`config.mk`:
```
export PLATFORM = ihp-sg13g2
export DESIGN_NAME = reg_access_seq
export DESIGN_NICKNAME = d
export VERILOG_FILES = /design/src/rtl/reg_access_pkg.sv /design/src/rtl/reg_access_seq.sv
export SDC_FILE = /design/constraint.sdc
export NUM_CORES = 1
export LEC_CHECK = 0
export ABC_AREA = 1
export BUFFER_PORTS_ARGS = -buffer_cell sg13g2_buf_2
export CORE_ASPECT_RATIO = 1.2
export CORE_MARGIN = 25
export CORE_UTILIZATION = 30
export DETAILED_ROUTE_END_ITERATION = 16
export GPL_ROUTABILITY_DRIVEN = 0
export GPL_TIMING_DRIVEN = 0
export HOLD_SLACK_MARGIN = 0.1
export PLACE_DENSITY_LB_ADDON = 0.1
export SLEW_MARGIN = 20
export SYNTH_ARGS = -nofsm -noshare
export SYNTH_HDL_FRONTEND = slang
export SYNTH_SLANG_ARGS = --single-unit
```
`constraint.sdc`:
```
create_clock -name clk -period 1.2 [get_ports clk]
set_input_delay 0 -clock clk [delete_from_list [all_inputs] [get_ports clk]]
set_output_delay 0 -clock clk [all_outputs]
set_load 0.1 [all_outputs]
```
`src/rtl/reg_access_pkg.sv`:
```
// ---------------------------------------------------------------------------
// reg_access_pkg
// Shared definitions for the register access sequencer: the data width of
// the attached register, the sequencer state encoding and the request
// operation encoding carried on req_write.
// ---------------------------------------------------------------------------
package reg_access_pkg;

    localparam int DATA_W = 16;

    typedef enum logic [2:0] {
        IDLE = 3'd0,
        WR   = 3'd1,
        RD   = 3'd2,
        CAP  = 3'd3,
        RESP = 3'd4
    } state_e;

    typedef enum logic {
        OP_READ  = 1'b0,
        OP_WRITE = 1'b1
    } op_e;

endpackage

```
`src/rtl/reg_access_seq.sv`:
```
// ---------------------------------------------------------------------------
// reg_access_seq
// Sequences single host requests (read or write) onto a 16-bit register
// with write_enable / read_enable strobes, and returns exactly one response
// per accepted request through a valid/ready handshake.
//
// Ports
//   clk, reset                 rising-edge clock, synchronous active-high reset
//   req_valid/req_ready        request handshake (ready only while idle)
//   req_write, req_wdata       operation (1 = write) and write data
//   rsp_valid/rsp_ready        response handshake, held until accepted
//   rsp_rdata, rsp_err         read data / read-back value, mismatch flag
//   reg_write_enable,
//   reg_read_enable,
//   reg_data_in                strobes and data towards the register
//   reg_data_out               register output, valid one edge after a read
//
// Build option
//   REG_ACCESS_VERIFY_EN       when defined, every write is followed by a
//                              read-back; rsp_rdata returns the read-back
//                              value and rsp_err flags a mismatch.
// ---------------------------------------------------------------------------
module reg_access_seq
    import reg_access_pkg::*;
(
    input  logic              clk,
    input  logic              reset,
    input  logic              req_valid,
    output logic              req_ready,
    input  logic              req_write,
    input  logic [DATA_W-1:0] req_wdata,
    output logic              rsp_valid,
    input  logic              rsp_ready,
    output logic [DATA_W-1:0] rsp_rdata,
    output logic              rsp_err,
    output logic              reg_write_enable,
    output logic              reg_read_enable,
    output logic [DATA_W-1:0] reg_data_in,
    input  logic [DATA_W-1:0] reg_data_out
);

`ifdef REG_ACCESS_VERIFY_EN
    localparam bit VERIFY_EN = 1'b1;
`else
    localparam bit VERIFY_EN = 1'b0;
`endif

    state_e state;
    op_e    op;

    // Every output is a flop loaded together with the next state, so the
    // strobe for a state is visible for exactly the cycle spent in it.
    always_ff @(posedge clk) begin
        if (reset) begin
            state            <= IDLE;
            op               <= OP_READ;
            req_ready        <= 1'b1;
            rsp_valid        <= 1'b0;
            rsp_rdata        <= '0;
            rsp_err          <= 1'b0;
            reg_write_enable <= 1'b0;
            reg_read_enable  <= 1'b0;
            reg_data_in      <= '0;
        end else begin
            unique case (state)
                IDLE: begin
                    if (req_valid && req_ready) begin
                        req_ready   <= 1'b0;
                        reg_data_in <= req_wdata;
                        op          <= op_e'(req_write);
                        if (req_write) begin
                            state            <= WR;
                            reg_write_enable <= 1'b1;
                        end else begin
                            state           <= RD;
                            reg_read_enable <= 1'b1;
                        end
                    end
                end
                WR: begin
                    reg_write_enable <= 1'b0;
                    if (VERIFY_EN) begin
                        // Read the value straight back so CAP can compare it
                        // against the data just written.
                        state           <= RD;
                        reg_read_enable <= 1'b1;
                    end else begin
                        state     <= RESP;
                        rsp_valid <= 1'b1;
                        rsp_rdata <= '0;
                        rsp_err   <= 1'b0;
                    end
                end
                RD: begin
                    // The register presents its data one edge after the
                    // read strobe, so CAP waits a cycle before sampling.
                    reg_read_enable <= 1'b0;
                    state           <= CAP;
                end
                CAP: begin
                    state     <= RESP;
                    rsp_valid <= 1'b1;
                    rsp_rdata <= reg_data_out;
                    rsp_err   <= VERIFY_EN && (op == OP_WRITE) &&
                                 (reg_data_out != reg_data_in);
                end
                RESP: begin
                    if (rsp_ready) begin
                        state     <= IDLE;
                        rsp_valid <= 1'b0;
                        rsp_err   <= 1'b0;
                        req_ready <= 1'b1;
                    end
                end
                default: begin
                    // Unreachable encodings fall back to a clean idle.
                    state            <= IDLE;
                    req_ready        <= 1'b1;
                    rsp_valid        <= 1'b0;
                    rsp_err          <= 1'b0;
                    reg_write_enable <= 1'b0;
                    reg_read_enable  <= 1'b0;
                end
            endcase
        end
    end

endmodule

```
==> results of run 1 <==
[synth_stat cells, drive strengths merged]
cell	number	area, um2
a21oi	20	257.6
a22oi	16	173.6
and2	1	9.072
buf	11	176.0
dfrbpq	39	1911
inv	23	130.6
mux2	2	36.29
nand2	13	101.6
nand2b	2	18.14
nand3	4	36.29
nor2	22	170.6
nor3	2	18.14
o21ai	20	181.4
tiehi	1	7.258
tielo	1	7.258
[metrics by stage]
stage               instance area (um2)  util [%]  setup slack (ns)  hold WS (ns)  cells
floorplan                          3511         -           0.03463       0.09878    215
global placement                   4164     40.38            0.1616        0.1660    287
detailed placement                 4237     41.08          -0.07808        0.1700    297
CTS                                4959     48.08           0.02974        0.1229    343
global route                       4988     48.36           0.01244        0.1627    346
finish                             4988     48.36           0.08447        0.1644    346
[cells in the final DEF (no fill, tap or decap), types with 14 or more instances in the layout]
cell type and count:
nor2_1 19, inv_1 21, o21ai_1 20, a22oi_1 16, a21oi_2 14, tiehi 39
buf_2 79, dfrbpq_1 38, dlygate4sd3_1 35
[worst max-delay path, delay by kind of cell (launching register included)]
kind / cells / cell delay [ns]
buffers and inverters: 4 / 0.45
flip-flops: 1 / 0.18
AO/OA/AOI/OAI: 1 / 0.09
AND/OR/NAND/NOR: 3 / 0.28
[metal layers]
| layer | global-route usage [%] | wire length [um] | vias to the layer above |
|---|---|---|---|
| Metal2 | 12.32 | 4617 | 687 |
| Metal5 | 0 | 10 | - |
| Metal4 | 0 | 30 | 6 |
| Metal1 | - | - | 920 |
| Metal3 | 6.950 | 3174 | 12 |
[registers in the layout, summed over array words and instances, names as in the netlist]
name              cells
reg_read_enable       1
reg_write_enable      1
rsp_valid             1
state                 3
reg_data_in          16
req_ready             1
rsp_rdata            16
[power groups by stage]
stage	Clock (mW)	Sequential [mW]	Combinational [mW]
finish	0.569	2.02	1.16
detailed placement	0	2.04	1.08
global route	0.663	2.03	1.23
CTS	0.600	2.02	1.16
global placement	0	2.03	1.06
floorplan	0	2.51	0.346
[layout make-up]
type / count / area [um2]
repair buffers: 121 / 1339
tie cells: 40 / 290.3
clock inverters: 1 / 5.443
plain buffers: 11 / 176.0
flip-flops and latches: 39 / 1912
inverters: 23 / 130.6
fillers: 622 / 5325
multi-input cells: 102 / 1003
clock buffers: 9 / 130.6
[cells by family (layout without fill, tap and decap cells)]
| family | count (synthesis) | count (layout) | synth area share, % |
|---|---|---|---|
| AOI/OAI and AO/OA | 56 | 56 | 18.94 |
| buffers and inverters | 34 | 165 | 9.480 |
| DFF | 39 | 39 | 59.07 |
| muxes | 2 | 2 | 1.122 |
| other | 2 | 40 | 0.4488 |
| and+or+nand+nor | 44 | 44 | 10.94 |
[what timing repair did]
item                       CTS  global route
hold buffers                35             0
setup endpoints to repair   20            16
resized for setup            4             3
pin swaps                    1             2
hold endpoints to repair    38             0
setup buffers                1             3
[how the worst max path moves through the flow]
stage / from / end / slack [ns] / cells after the start
5_1_grt: state[0] / reg_data_in[14] / 0.01 / 8
6_report: state[0] / reg_data_in[14] / 0.08 / 8
3_5_place_dp: state[2] / rsp_rdata[6] / -0.08 / 8
3_3_place_gp: state[2] / rsp_rdata[1] / 0.16 / 6
2_1_floorplan: req_ready / reg_data_in[11] / 0.03 / 5
4_1_cts: state[2] / rsp_rdata[6] / 0.03 / 7
==> impl_metrics.sql, run 1 <==
INSERT INTO impl_metrics (metric_group, metric, value, unit) VALUES
('power', 'power.leakage', '366.6', 'nW'),
('timing', 'slew_viol_final', '0', ''),
('routing', 'detailed_route_iter0_violations', '72', ''),
('routing', 'aggregate_routed_wire_length', '7.832', 'mm'),
('routing', 'drt_drc_violations_left', '0', ''),
('setup_path', 'timing.critical_path.cells', 'buf_8, nor2_2, nand2_2, nor2_2, buf_2, buf_8, buf_2, a21oi_2', ''),
('logic_synthesis', 'flip_flop_and_latch_count_after_synthesis', '39', ''),
('logic_synthesis', 'yosysUniqueCellTypes', '21', ''),
('clock_network', 'clock-root-buffer', 'buf_4', ''),
('setup_path', 'timing.rr.end', 'reg_data_in[14]', ''),
('global_routing', 'grt_pass1_vias', '1745', ''),
('timing', 'clock.fmax', '896.4', 'MHz'),
('logic_synthesis', 'post_synth_inst_count', '177', ''),
('run_status', 'result_of_the_run', 'finished, final reports clean', ''),
('timing', 'skew', '0.002892', 'ns'),
('run', 'max_cap_viol_count', '0', ''),
('logic_synthesis', 'syn_area', '3235', 'um2'),
('global_routing', 'antenna_found_initial', '0', ''),
('setup_path', 'arrival', '1.22', 'ns'),
('timing', 'finalCritPeriodShare', '92.96', '%'),
('die', 'num_tap_cells', '0', ''),
('global_routing', 'grt_pass1_wl', '11.78', 'mm'),
('min_path', 'hold_path.class', 'in2reg', ''),
('power', 'p_int', '2.598', 'mW'),
('setup_path', 'worstPathRequired', '1.31', 'ns'),
('routing', 'num_vias', '1625', ''),
('min_path', 'holdPathStages', '5', ''),
('timing', 'period_minus_slack', '1.116', 'ns'),
('timing', 'measured_slew_at_the_worst_slew_check_pin', '0.2237', 'ns'),
('setup_path', 'startpoint_type', 'register', ''),
('place', 'dp_hpwl', '6.048', 'mm'),
('min_path', 'timing.hold.worst.start', 'req_valid', ''),
('die', 'fp.dieH', '163.8', 'um'),
('power', 'clkPwrFrac', '15.2', '%'),
('die', 'floorplan.core_area', '10310', 'um2'),
('power', 'power.combinational.fraction', '30.9', '%'),
('timing', 'rsz_0062_raised_after_global_routing', 'false', ''),
('timing', 'hold_viol_final', '0', ''),
('global_routing', 'maximum_number_of_pins_on_one_net_before_global_route_repair', '9', ''),
('setup_path', 'r2r-start', 'state[0]', ''),
('setup_path', 'cell_type_of_the_slowest_stage_on_the_worst_timing_path', 'dfrbpq_1', ''),
('die', 'floorplan.initialDensity', '31.37', '%'),
('die', 'pin_count', '74', ''),
('power', 'power_density', '750.2', 'nW/um2'),
('power', 'total_power', '3.742', 'mW'),
('setup_path', 'worst-setup-path-type', 'reg2reg', ''),
('min_path', 'worstHoldEndpoint', 'reg_data_in[1]', ''),
('routing', 'vias_per_cell', '4.697', ''),
('clock_network', 'tritoncts.num_buffers', '9', ''),
('finish', 'antenna_cells_inserted', '0', ''),
('power', 'peakVddDrop', '3461', 'uV'),
('clock_network', 'cts_num_sinks', '39', ''),
('die', 'dieArea', '23710', 'um2'),
('timing', 'drv_fanout', '0', ''),
('timing', 'relSlewSlack', '91.08', '%'),
('global_routing', 'grt_overflow_total', '0', ''),
('clock_network', 'cts-htree-levels', '3', ''),
('power', 'p_sw_share', '30.57', '%'),
('power', 'switchingPower', '1.144', 'mW'),
('routing', 'antenna_left', '0', ''),
('clock_network', 'worstSkewPairLatency', '0.22', 'ns'),
('die', 'rows', '29', ''),
('setup_path', 'reg2reg_setup_slack', '0.08', 'ns'),
('logic_synthesis', 'synth.yosys.warnings', '1', ''),
('setup_path', 'cp_max_fo', '8', ''),
('global_routing', 'global_route.usage.total', '4.643', '%'),
('finish', 'layout-drive-gt1-share', '34.10', '%'),
('routing', 'drt-pass1-iter-count', '4', ''),
('setup_path', 'worstSetupEndpointType', 'register', ''),
('clock_network', 'path_clk_slew', '0.04', 'ns'),
('routing', 'dr_wl_cell', '22.64', 'um'),
('finish', 'areaGrowthSynthToFinish', '54.18', '%'),
('setup_path', 'number_of_cells_on_the_worst_reg_to_reg_path', '8', ''),
('place', 'numPortBuffers', '72', ''),
('die', 'fp.dieW', '144.8', 'um'),
('clock_network', 'clockBufferDepth', '2', ''),
('timing', 'timing.setup.tns', '0', 'ns'),
('timing', 'final_setup_fails', '0', ''),
('clock_network', 'cts_tree', 'built', ''),
('power', 'pwr-share-seq', '53.9', '%'),
('setup_path', 'slowest_delay', '0.18', 'ns'),
('logic_synthesis', 'synth_area_per_cell', '18.28', 'um2'),
('logic_synthesis', 'synth_sequential_area_ratio', '59.07', '%'),
('finish', 'finalNetCount', '384', '');
(Power assumes the default switching activity.)
==> inputs of run 2 (changes only) <==
clock period = 1.14 ns   (was 1.2 ns; I/O delays follow)
==> run 2 against run 1 <==
Effect of this change: utilization rose by 1.1 points; final cell count rose by 3.5%; clock skew barely moved; sequential share of layout area fell by 0.80 points; clock power rose by 19%; final area rose by 2.2%; hold slack improved by 0.042 ns; critical path depth did not move; sequential power rose by 5%; critical endpoint is now reg_data_in[6]; largest power group unchanged.
==> impl_metrics.sql, run 2 (synthesized netlist as in run 1, its figures left out) <==
INSERT INTO impl_metrics (metric_group, metric, value, unit) VALUES
('run_status', 'result_of_the_run', 'finished, final reports clean', ''),
('timing', 'relSlewSlack', '90.95', '%'),
('setup_path', 'cp_max_fo', '8', ''),
('clock_network', 'worstSkewPairLatency', '0.23', 'ns'),
('setup_path', 'worstSetupEndpointType', 'register', ''),
('timing', 'drv_fanout', '0', ''),
('place', 'placement.cell_area', '4238', 'um2'),
('routing', 'vias_per_cell', '4.545', ''),
('clock_network', 'cts_tree', 'built', ''),
('place', 'numPortBuffers', '72', ''),
('global_routing', 'grt_pass1_wl', '11.87', 'mm'),
('global_routing', 'antenna_found_initial', '0', ''),
('die', 'fp.dieW', '144.8', 'um'),
('clock_network', 'path_clk_slew', '0.04', 'ns'),
('die', 'fp.dieH', '163.8', 'um'),
('routing', 'detailed_route_iter0_violations', '63', ''),
('setup_path', 'arrival', '1.18', 'ns'),
('routing', 'num_vias', '1627', ''),
('global_routing', 'global_route.usage.total', '4.739', '%'),
('global_routing', 'grt_overflow_total', '0', ''),
('die', 'dieArea', '23710', 'um2'),
('setup_path', 'cell_type_of_the_slowest_stage_on_the_worst_timing_path', 'dlygate4sd3_1', ''),
('clock_network', 'tritoncts.num_buffers', '9', ''),
('clock_network', 'clockBufferDepth', '2', ''),
('setup_path', 'cpMostUsedCell', 'buf_1', ''),
('min_path', 'holdPathStages', '6', ''),
('timing', 'hold_viol_final', '0', ''),
('run', 'max_cap_viol_count', '0', ''),
('power', 'power.leakage', '356.8', 'nW'),
('setup_path', 'startpoint', 'reset', ''),
('min_path', 'timing.hold.worst.start', 'req_valid', ''),
('timing', 'clock.fmax', '933.7', 'MHz'),
('setup_path', 'worst-setup-path-type', 'in2reg', ''),
('clock_network', 'clock-root-buffer', 'buf_4', ''),
('clock_network', 'cts-htree-levels', '3', ''),
('finish', 'finalNetCount', '390', ''),
('finish', 'layout-drive-gt1-share', '33.52', '%'),
('setup_path', 'r2r-start', 'state[0]', ''),
('finish', 'final_core_util', '49.44', '%'),
('finish', 'post-route-cell-area', '5098', 'um2'),
('timing', 'rsz_0062_raised_after_global_routing', 'false', ''),
('timing', 'finalCritPeriodShare', '93.95', '%'),
('timing', 'skew', '0.003386', 'ns'),
('timing', 'period_minus_slack', '1.071', 'ns'),
('finish', 'filler_free_cell_count_of_the_finished_design', '358', ''),
('setup_path', 'timing.critical_path.cells', 'dlygate4sd3_1, buf_2, inv_2, buf_1, buf_4, buf_1, o21ai_1, a21oi_2', ''),
('routing', 'antenna_left', '0', ''),
('routing', 'drt-pass1-iter-count', '4', ''),
('clock_network', 'cts_num_sinks', '39', ''),
('global_routing', 'maximum_number_of_pins_on_one_net_before_global_route_repair', '9', ''),
('setup_path', 'startpoint_type', 'input pin', ''),
('power', 'total_power', '4.062', 'mW'),
('timing', 'measured_slew_at_the_worst_slew_check_pin', '0.2269', 'ns'),
('finish', 'multiInputGateArea', '1003', 'um2'),
('min_path', 'hold_path.class', 'in2reg', ''),
('power', 'power_density', '796.7', 'nW/um2'),
('timing', 'final_setup_fails', '0', ''),
('finish', 'layout_common_cells', 'buf_2, tiehi, dfrbpq_1', ''),
('place', 'dp_hpwl', '6.059', 'mm'),
('routing', 'drt_drc_violations_left', '0', ''),
('setup_path', 'slowest_delay', '0.36', 'ns'),
('finish', 'seqCellArea', '1914', 'um2'),
('timing', 'slew_viol_final', '0', ''),
('routing', 'dr_wl_cell', '22.61', 'um'),
('finish', 'antenna_cells_inserted', '0', ''),
('finish', 'n_fill_cell', '630', ''),
('global_routing', 'grt_pass1_vias', '1728', ''),
('power', 'peakVddDrop', '9295', 'uV'),
('die', 'floorplan.core_area', '10310', 'um2'),
('die', 'floorplan.initialDensity', '31.37', '%'),
('die', 'pin_count', '74', ''),
('die', 'num_tap_cells', '0', ''),
('routing', 'aggregate_routed_wire_length', '8.096', 'mm'),
('finish', 'areaGrowthSynthToFinish', '57.60', '%'),
('die', 'rows', '29', ''),
('setup_path', 'worstPathRequired', '1.25', 'ns'),
('place', 'dpl.cell_count', '297', ''),
('finish', 'most_frequent_standard_cell_in_the_layout_excluding_fill_and_tap_cells', 'buf_2', ''),
('finish', 'reg.largest.list', 'reg_data_in: 16 flops, rsp_rdata: 16 flops, state: 3 flops', ''),
('setup_path', 'number_of_cells_on_the_worst_reg_to_reg_path', '9', '');
run 2: power breakdown:
part	internal [mW]	total, mW	switching, mW
combinational	0.405	1.26	0.857
clock	0.351	0.679	0.328
sequential	2.07	2.12	0.0519
run 2: routing by layer:
metal / wire, um / vias up / global-route usage (%)
Metal1: - / 935 / -
Metal2: 4949 / 680 / 13.06
Metal3: 3107 / 12 / 6.731
Metal4: 40 / 0 / 0
Metal5: 0 / - / 0
run 2: critical path, delay by kind of cell:
kind / cells / cell delay, ns
compound gates: 2 / 0.17
buf+inv: 6 / 1.01
run 2: cell type report:
class                           instances  share of cell area [%]
Buffer                                 11                   3.452
Clock inverter                          1                  0.1068
Sequential cell                        39                   37.54
Tie cell                               40                   5.694
Inverter                               23                   2.562
Multi-Input combinational cell        102                   19.68
Clock buffer                           15                   3.416
Timing Repair Buffer                  127                   27.54
run 2: worst paths after layout:
path	end	slack, ns
setup / recovery	reg_data_in[6]	0.07
setup reg to reg	reg_data_in[11]	0.08
hold / removal	reg_data_in[1]	0.21
hold reg to reg	reg_write_enable	0.29
run 2: metrics by stage:
stage / setup TNS [ns] / hold WS (ns) / worst slack [ns]
final: 0 / 0.2062 / 0.06901
after floorplan: 0 / 0.09878 / 0.1516
after global placement: 0 / 0.1671 / 0.1024
after CTS: 0 / 0.1940 / 0.03477
after detailed placement: -2.128 / 0.1731 / -0.1706
after global routing: 0 / 0.2153 / 0.001176
run 2: timing repair:
item                       4_1_cts  5_1_grt
hold buffers                    35        0
gates resized for setup          6        2
cloned                           0        0
pin swaps                        2        2
setup endpoints to repair       24       16
setup buffers                    7        3
hold endpoints to repair        37        0
==> inputs of run 3 (changes only) <==
PLACE_DENSITY = 0.6   (was default)
PLACE_DENSITY_LB_ADDON = default   (was 0.1)
==> run 3 against run 2 <==
Effect of this change: clock power increased by 1%; via count is 3.2% higher; power about the same; sequential cell count stayed put; combinational power barely moved; register-to-register slack about the same; final cell count down 2.0%; worst setup slack better by 0.014 ns; count of clock-buffer cells in the layout unchanged; hold slack worse by 0.067 ns; clock skew about the same; largest cell class unchanged; highest routed layer unchanged.
==> impl_metrics.sql, run 3 (synthesized netlist as in run 1, its figures left out) <==
INSERT INTO impl_metrics (metric_group, metric, value, unit) VALUES
('setup_path', 'worst-setup-path-type', 'reg2reg', ''),
('setup_path', 'arrival', '1.17', 'ns'),
('finish', 'final_core_util', '49.09', '%'),
('clock_network', 'worstSkewPairLatency', '0.23', 'ns'),
('clock_network', 'cts_tree', 'built', ''),
('timing', 'measured_slew_at_the_worst_slew_check_pin', '0.2265', 'ns'),
('run', 'max_cap_viol_count', '0', ''),
('setup_path', 'r2r-start', 'state[0]', ''),
('timing', 'drv_fanout', '0', ''),
('setup_path', 'slowest_delay', '0.19', 'ns'),
('die', 'dieArea', '23710', 'um2'),
('routing', 'antenna_left', '0', ''),
('global_routing', 'grt_pass1_wl', '12.07', 'mm'),
('clock_network', 'clockBufferDepth', '2', ''),
('setup_path', 'startpoint_type', 'register', ''),
('setup_path', 'number_of_cells_on_the_worst_reg_to_reg_path', '9', ''),
('finish', 'finalNetCount', '383', ''),
('clock_network', 'tritoncts.num_buffers', '9', ''),
('global_routing', 'grt_overflow_total', '0', ''),
('global_routing', 'maximum_number_of_pins_on_one_net_before_global_route_repair', '9', ''),
('finish', 'layout_common_cells', 'buf_2, tiehi, dfrbpq_1', ''),
('timing', 'rsz_0062_raised_after_global_routing', 'false', ''),
('place', 'numPortBuffers', '72', ''),
('power', 'total_power', '4.062', 'mW'),
('setup_path', 'worstPathRequired', '1.25', 'ns'),
('run_status', 'result_of_the_run', 'finished, final reports clean', ''),
('setup_path', 'cp_max_fo', '8', ''),
('timing', 'hold_viol_final', '0', ''),
('routing', 'detailed_route_iter0_violations', '70', ''),
('routing', 'num_vias', '1679', ''),
('clock_network', 'clock-root-buffer', 'buf_4', ''),
('die', 'floorplan.core_area', '10310', 'um2'),
('routing', 'dr_wl_cell', '23.17', 'um'),
('die', 'fp.dieW', '144.8', 'um'),
('clock_network', 'cts_num_sinks', '39', ''),
('routing', 'drt_drc_violations_left', '0', ''),
('finish', 'areaGrowthSynthToFinish', '56.48', '%'),
('min_path', 'timing.hold.worst.start', 'req_valid', ''),
('routing', 'drt-pass1-iter-count', '4', ''),
('setup_path', 'reg2reg_setup_slack', '0.08', 'ns'),
('setup_path', 'cell_type_of_the_slowest_stage_on_the_worst_timing_path', 'dfrbpq_1', ''),
('timing', 'relSlewSlack', '90.97', '%'),
('die', 'num_tap_cells', '0', ''),
('global_routing', 'grt.metal4_usage', '0.1567', '%'),
('min_path', 'hold_path.class', 'in2reg', ''),
('die', 'pin_count', '74', ''),
('power', 'peakVddDrop', '4194', 'uV'),
('global_routing', 'grt.metal3_usage', '6.147', '%'),
('routing', 'aggregate_routed_wire_length', '8.131', 'mm'),
('timing', 'final_setup_fails', '0', ''),
('finish', 'post-route-cell-area', '5062', 'um2'),
('finish', 'most_frequent_standard_cell_in_the_layout_excluding_fill_and_tap_cells', 'buf_2', ''),
('setup_path', 'timing.critical_path.cells', 'buf_8, nor2_2, nand2_2, nor2_2, buf_8, buf_8, buf_2, o21ai_1, a21oi_2', ''),
('global_routing', 'grt_pass1_vias', '1709', ''),
('timing', 'period_minus_slack', '1.057', 'ns'),
('clock_network', 'cts-htree-levels', '3', ''),
('setup_path', 'worstSetupEndpointType', 'register', ''),
('global_routing', 'top_usage_layer', 'Metal2', ''),
('clock_network', 'path_clk_slew', '0.04', 'ns'),
('timing', 'skew', '0.003388', 'ns'),
('die', 'rows', '29', ''),
('die', 'fp.dieH', '163.8', 'um'),
('global_routing', 'antenna_found_initial', '0', ''),
('finish', 'layout-drive-gt1-share', '34.19', '%'),
('setup_path', 'cpMostUsedCell', 'buf_8', ''),
('global_routing', 'metal2_usage', '13.92', '%'),
('timing', 'finalCritPeriodShare', '92.69', '%'),
('die', 'floorplan.initialDensity', '31.37', '%'),
('timing', 'clock.fmax', '946.4', 'MHz'),
('setup_path', 'timing.rr.end', 'reg_data_in[15]', ''),
('finish', 'antenna_cells_inserted', '0', ''),
('power', 'power.leakage', '363.7', 'nW'),
('min_path', 'worstHoldEndpoint', 'reg_data_in[1]', ''),
('place', 'placement.cell_area', '4238', 'um2'),
('global_routing', 'global_route.usage.total', '4.790', '%'),
('power', 'power_density', '802.4', 'nW/um2'),
('timing', 'slew_viol_final', '0', ''),
('routing', 'vias_per_cell', '4.783', ''),
('finish', 'reg.largest.list', 'reg_data_in: 16 flops, rsp_rdata: 16 flops, state: 3 flops', ''),
('min_path', 'holdPathStages', '6', ''),
('place', 'dp_hpwl', '6.051', 'mm');
-- run 3: worst max path at each step --
stage | start | to | slack, ns | cells after the start
after global routing | state[0] | rsp_rdata[2] | 0.002 | 8
after CTS | state[2] | rsp_rdata[13] | 0.0006 | 7
after detailed placement | state[2] | rsp_rdata[13] | -0.20 | 8
final | state[0] | reg_data_in[15] | 0.08 | 9
after floorplan | req_ready | reg_data_in[11] | 0.15 | 5
after global placement | state[2] | rsp_rdata[13] | 0.10 | 6
-- run 3: cell type report --
cell class | count | area (um2)
fillers | 609 | 5251
flip-flops and latches | 39 | 1914
repair buffers | 120 | 1368
multi-input cells | 102 | 1003
tie cells | 40 | 290.3
plain buffers | 11 | 176.0
clock buffers | 15 | 174.2
inverters | 23 | 130.6
clock inverters | 1 | 5.443
-- run 3: report_power, final --
part / switching, mW / internal (mW) / total [mW]
Combinational: 0.854 / 0.398 / 1.25
Sequential: 0.0544 / 2.07 / 2.12
Clock: 0.335 / 0.351 / 0.686
Total: 1.24 / 2.82 / 4.06
-- run 3: worst max-delay path: cells and delay by family (launching register included) --
kind	cells	cell delay (ns)
and+or+nand+nor	3	0.21
DFF	1	0.19
buffers and inverters	4	0.38
AOI/OAI and AO/OA	2	0.16
-- run 3: metal layers --
layer	up-vias	routed length (um)	share of wire [%]
Metal1	928	-	-
Metal2	731	4950	61
Metal3	20	3026	37
Metal4	0	154	1.9
Metal5	-	0	0
-- run 3: timing repair --
action / CTS / global route
endpoints found under the hold margin: 39 / 0
resized for setup: 5 / 6
pin swaps: 2 / 2
setup endpoints to repair: 24 / 20
setup buffers: 2 / 1
hold buffers: 35 / 0
-- run 3: per-stage QoR --
step           setup TNS, ns  setup WS, ns  hold slack (ns)  std cells
2_1_floorplan              0        0.1516          0.09878        215
3_3_place_gp               0        0.1008           0.1696        287
3_5_place_dp          -2.443       -0.1976           0.1690        297
4_1_cts                    0     0.0006006           0.1259        350
5_1_grt                    0      0.002484           0.1257        351
6_report                   0       0.08331           0.1395        351
